**config.mk**
```make
export PLATFORM = asap7
export DESIGN_NAME = counter_game_driver
export DESIGN_NICKNAME = d
export VERILOG_FILES = /design/src/rtl/counter_game_driver.sv
export SDC_FILE = /design/constraint.sdc
export NUM_CORES = 1
export LEC_CHECK = 0
export ABC_AREA = 0
export ABC_CLOCK_PERIOD_IN_PS = 221
export BUFFER_PORTS_ARGS = -buffer_cell BUFx2_ASAP7_75t_R
export CAP_MARGIN = 20
export CELL_PAD_IN_SITES_DETAIL_PLACEMENT = 1
export CELL_PAD_IN_SITES_GLOBAL_PLACEMENT = 1
export CORE_UTILIZATION = 38
export CORNER = BC
export CTS_BUF_LIST = BUFx8_ASAP7_75t_R
export DETAILED_ROUTE_END_ITERATION = 8
export HOLD_SLACK_MARGIN = 12.0
export PLACE_DENSITY = 0.88
export SYNTH_ARGS = -nofsm -noshare
export SYNTH_HDL_FRONTEND = slang
export SYNTH_SLANG_ARGS = --single-unit
```
**constraint.sdc**
```tcl
# times in ps, capacitances in fF
create_clock -name clk -period 221 [get_ports clk]
set_input_delay 11.05 -clock clk [delete_from_list [all_inputs] [get_ports clk]]
set_output_delay 11.05 -clock clk [all_outputs]
set_load 0.5 [all_outputs]
```
**src/rtl/counter_game_driver.sv**
```systemverilog
// Command-driven controller feeding a multi_mode_counter and tallying its games.
// Define GAME_DRV_STATS_EN to build the accepted/aborted command counters.
module counter_game_driver #(
    parameter int HOLD_W      = 8,
    parameter int MATCH_GAMES = 3
) (
    input  logic              clk,
    input  logic              rst_n,
    input  logic              cmd_valid,
    output logic              cmd_ready,
    input  logic [1:0]        cmd_mode,
    input  logic              cmd_init,
    input  logic [3:0]        cmd_load,
    input  logic [HOLD_W-1:0] cmd_hold,
    input  logic              match_clr,
    output logic [1:0]        mode_control,
    output logic [3:0]        load_value,
    output logic              init,
    input  logic              GAMEOVER,
    input  logic [1:0]        WHO,
    output logic              busy,
    output logic              game_done,
    output logic [3:0]        winner_games,
    output logic [3:0]        loser_games,
    output logic              match_over,
    output logic [1:0]        match_who,
    output logic              proto_err,
    output logic [15:0]       cmds_accepted,
    output logic [7:0]        cmds_aborted
);

    typedef enum logic [2:0] {
        IDLE,
        LOAD,
        RUN,
        FLUSH,
        MATCH
    } state_t;

    localparam logic [3:0] MG = 4'(MATCH_GAMES);

    state_t            state;
    logic [HOLD_W-1:0] hold_cnt;
    logic              gameover_q;
    logic              go_rise;
    logic              accept;

    assign go_rise   = GAMEOVER && !gameover_q && (state != MATCH);
    assign cmd_ready = (state == IDLE) && !GAMEOVER && !match_over;
    assign accept    = cmd_valid && cmd_ready;

    always_ff @(posedge clk or negedge rst_n) begin
        if (!rst_n) begin
            state        <= IDLE;
            hold_cnt     <= '0;
            gameover_q   <= 1'b0;
            mode_control <= 2'b00;
            load_value   <= 4'd0;
            init         <= 1'b0;
            busy         <= 1'b0;
            game_done    <= 1'b0;
            winner_games <= 4'd0;
            loser_games  <= 4'd0;
            match_over   <= 1'b0;
            match_who    <= 2'b00;
            proto_err    <= 1'b0;
        end else begin
            gameover_q <= GAMEOVER;
            game_done  <= 1'b0;
            if (match_clr) begin
                state        <= IDLE;
                init         <= 1'b0;
                busy         <= 1'b0;
                winner_games <= 4'd0;
                loser_games  <= 4'd0;
                match_over   <= 1'b0;
                match_who    <= 2'b00;
                proto_err    <= 1'b0;
            end else if (go_rise) begin
                // a game end preempts whatever command is running
                game_done <= 1'b1;
                state     <= FLUSH;
                busy      <= 1'b1;
                init      <= 1'b0;
                unique case (1'b1)
                    (WHO == 2'b10): begin
                        if (winner_games != 4'd15)
                            winner_games <= winner_games + 4'd1;
                    end
                    (WHO == 2'b01): begin
                        if (loser_games != 4'd15)
                            loser_games <= loser_games + 4'd1;
                    end
                    default: proto_err <= 1'b1;
                endcase
            end else begin
                case (state)
                    IDLE: begin
                        if (accept) begin
                            mode_control <= cmd_mode;
                            hold_cnt     <= cmd_hold;
                            busy         <= 1'b1;
                            if (cmd_init) begin
                                load_value <= cmd_load;
                                init       <= 1'b1;
                                state      <= LOAD;
                            end else begin
                                state <= RUN;
                            end
                        end
                    end
                    LOAD: begin
                        init  <= 1'b0;
                        state <= RUN;
                    end
                    RUN: begin
                        if (hold_cnt == '0) begin
                            state <= IDLE;
                            busy  <= 1'b0;
                        end else begin
                            hold_cnt <= hold_cnt - 1'b1;
                        end
                    end
                    FLUSH: begin
                        if (!GAMEOVER) begin
                            if (winner_games == MG) begin
                                state      <= MATCH;
                                match_over <= 1'b1;
                                match_who  <= 2'b10;
                            end else if (loser_games == MG) begin
                                state      <= MATCH;
                                match_over <= 1'b1;
                                match_who  <= 2'b01;
                            end else begin
                                state <= IDLE;
                                busy  <= 1'b0;
                            end
                        end
                    end
                    MATCH: ;
                    default: begin
                        state <= IDLE;
                        busy  <= 1'b0;
                    end
                endcase
            end
        end
    end

`ifdef GAME_DRV_STATS_EN
    logic abort;

    assign abort = go_rise && !match_clr &&
                   ((state == LOAD) || (state == RUN));

    always_ff @(posedge clk or negedge rst_n) begin
        if (!rst_n) begin
            cmds_accepted <= 16'd0;
            cmds_aborted  <= 8'd0;
        end else begin
            if (accept && (cmds_accepted != 16'hFFFF))
                cmds_accepted <= cmds_accepted + 16'd1;
            if (abort && (cmds_aborted != 8'hFF))
                cmds_aborted <= cmds_aborted + 8'd1;
        end
    end
`else
    assign cmds_accepted = 16'd0;
    assign cmds_aborted  = 8'd0;
`endif

endmodule

```
==> reports/metrics.cfg <==
[synth]
ys_warn_count=1
syn_inst=228
ys_ff_latch=33
syn-cell-area_sq_um=29.57
ys_types=34
syn_area_per_cell_sq_um=0.1297
yosysSeqAreaShare_pct=42.31

[timing]
finalHoldViolCount=0
relSlewSlack_pct=65.44
max_freq_mhz=4805
rsz0062_at_grt=false
setup_viol=0
slew_viol_final=0
tightest_slew_ps=110.6
period_needed_ps=208.1
setup_tns_ps=0
final.period_utilization_pct=94.18
finClkSkew_ps=1.510

[power]
peakVddDrop_v=0.004249
p_sw_share_pct=32.64
switchingPower_mw=0.2455
total_power_mw=0.7519
p_int_mw=0.5064
pwr-share-clk_pct=26.6
p_comb_share_pct=35.7
p_seq_share_pct=37.7
leakage_nw=18.17
power_density_nw_per_um2=19460

[grt]
track_usage_pct=7.312
grt_pass1_wl_um=1075
grt_overflow=0
grt_start_max_net_pins=34
first_global_vias=2421

[setup_path]
cp_max_fo=8
crit_arrival_ps=231
endpoint_kind=flop
reg2reg_depth=7
crit_buf_inv=1
crit_type=flop to flop
worst-path-stages=7
crit_family=compound AO/OA/AOI/OAI gates
worst_setup_path_start_kind=flop
cp_slowest_stage_delay_ps=43
cp_common_cell=AND4x2
cpMaxStageDelayCell=DFFASRHQNx1
worstPathRequired_ps=244
critical_path.cell_chain=AND4x2 -> AND4x2 -> AOI21x1 -> OA211x2 -> BUFx6f -> OAI21x1 -> AO22x2

[routing]
drtPass1Iterations=4
drc_errors=0
num_vias=2307
ant_nets=0
wl_per_cell_um=1.647
wl_m4_um=70
drt_wl_total_um=667
viasPerCell=5.696
drt-initial-drc-count=63
wl_m2_um=221
m3_length_um=341

[floorplan]
core_sq_um=75.58
initial_core_util_pct=39.12
die_w_um=10.82
die_h_um=10.82
ios=68
dieArea_sq_um=117.1
num_rows=32

[final_layout]
mostFrequentLayoutCells=72 x BUFx2, 40 x INVx1, 33 x DFFASRHQNx1, 33 x TIEHIx1, 24 x TIELOx1
area_delta_synth_final_pct=30.67
n_antenna_cell=0
layout_commonest_cell=BUFx2
layout-drive-gt1-share_pct=36.66
nets=363

[min_path]
min_path_type=input port to flop
hold_depth=4

[status]
status=finished clean

[clock_tree]
cts_buffers=5
tritoncts=built
clk_pin_slew_ps=11
clock_sinks=33
ctsRootBufferMaster=BUFx8
cts_setup_buffers=0
cts-htree-levels=2
cts_buffer_depth=2
insertion_delay_ps=36

[place]
place.detailed.hpwl_um=499.5
place_congestion=0.5123
numPortBuffers=43

[job]
drv_cap=0

==> Yosys cell counts <==
| library cell | n | area, sq um |
|---|---|---|
| AO31x2 | 1 | 0.2333 |
| AO33x2 | 1 | 0.1458 |
| XNOR2x2 | 2 | 0.3208 |
| DFFASRHQNx1 | 33 | 12.51 |
| OA211x2 | 5 | 0.5832 |
| OR3x2 | 1 | 0.1021 |
| TIELOx1 | 1 | 0.04374 |
| OR3x1 | 10 | 0.8748 |
| AO32x1 | 2 | 0.2333 |
| AOI21x1 | 7 | 0.8165 |
| AO21x1 | 19 | 1.662 |
| AOI22x1 | 1 | 0.1458 |
| OA21x2 | 4 | 0.4082 |
| AND4x2 | 3 | 0.3499 |
| BUFx2 | 28 | 2.041 |
| OA33x2 | 1 | 0.1458 |
| AO21x2 | 1 | 0.1021 |
| NAND2x1 | 8 | 0.6998 |
| BUFx6f | 3 | 0.4374 |
| AO22x1 | 1 | 0.1312 |
| AND3x1 | 11 | 0.9623 |
| OR2x2 | 2 | 0.1750 |
| AND2x2 | 10 | 0.8748 |
| AO22x2 | 5 | 0.7290 |
| TIEHIx1 | 1 | 0.04374 |
| NOR3x1 | 2 | 0.3208 |
| OAI21x1 | 9 | 1.050 |
| OR4x1 | 2 | 0.2041 |
| AND4x1 | 1 | 0.1021 |
| INVx1 | 39 | 1.706 |
| NOR2x1 | 11 | 0.9623 |
| XOR2x2 | 1 | 0.1604 |
| OR5x1 | 1 | 0.1166 |
| AOI211x1 | 1 | 0.1750 |
==> cell families (layout without fill, tap and decap cells) <==
kind of cell | after synthesis | count (layout) | synth area share, %
other | 2 | 57 | 0.2959
XOR/XNOR | 3 | 3 | 1.627
buffers and inverters | 70 | 128 | 14.15
AND/OR/NAND/NOR | 62 | 62 | 19.43
flip-flops | 33 | 33 | 42.31
AO/OA/AOI/OAI | 58 | 58 | 22.19
==> power by group through the flow <==
stage | registers (mW) | clock network (mW) | logic [mW]
CTS | 0.284 | 0.202 | 0.268
floorplan | 0.285 | 0 | 0.200
global route | 0.287 | 0.210 | 0.282
detailed placement | 0.287 | 0 | 0.256
global placement | 0.286 | 0 | 0.252
finish | 0.284 | 0.200 | 0.268
==> timing repair <==
action,4_1_cts,5_1_grt
hold buffers,29,0
endpoints found under the setup margin,0,0
endpoints found under the hold margin,58,0
resized for setup,0,0
==> flip-flops by register name (all words and copies together), names as in the netlist <==
name,cells
busy,1
state,3
gameover_q,1
mode_control,2
winner_games,4
proto_err,1
match_who,2
loser_games,4
game_done,1
init,1
hold_cnt,8
load_value,4
match_over,1
==> worst paths after layout <==
kind | from | end | slack (ps)
max in group asynchronous | rst_n | winner_games[0]$_DFFE_PN0P_ | 180
max reg2reg | hold_cnt[2]$_DFFE_PN0P_ | hold_cnt[6]$_DFFE_PN0P_ | 13
min reg2reg | busy$_DFFE_PN0P_ | busy$_DFFE_PN0P_ | 38
max | hold_cnt[2]$_DFFE_PN0P_ | hold_cnt[6]$_DFFE_PN0P_ | 13
min in group asynchronous | rst_n | hold_cnt[4]$_DFFE_PN0P_ | 15
min | WHO[0] | winner_games[0]$_DFFE_PN0P_ | 12
==> tightest hold or removal path, delay by kind of cell <==
| kind | cells | cell delay, ps |
|---|---|---|
| buffers and inverters | 1 | 12 |
| AOI/OAI and AO/OA | 2 | 20 |
| and+or+nand+nor | 1 | 15 |
==> cell type report <==
cell class	instances	area, sq um
clock buffer	6	1.050
multi-input combinational	123	12.79
sequential	33	12.51
timing repair buffer	82	6.182
tap	64	1.866
fill	571	36.95
tie	57	2.493
clock inverter	1	0.04374
inverter	39	1.706
==> layer usage <==
layer | track usage [%] | vias up | part of all wire (%)
M1 | - | 900 | -
M2 | 14.21 | 1236 | 33
M3 | 15.86 | 126 | 51
M4 | 3.066 | 45 | 10
M5 | 2.296 | 0 | 4.9
M6 | 0 | 0 | 0
M7 | 0 | - | 0
==> through the flow <==
stage,hold WS [ps],area (sq um),std cells,setup WS (ps),util (%)
2_1_floorplan,-5.854,31.97,283,2.940,-
3_3_place_gp,19.57,35.43,369,17.76,46.88
3_5_place_dp,20.17,35.43,369,13.58,46.88
4_1_cts,12.05,38.64,405,12.22,51.12
5_1_grt,12.80,38.64,405,5.729,51.12
6_report,11.69,38.64,405,12.87,51.12
Note: power is estimated with default switching activity, not from simulation.
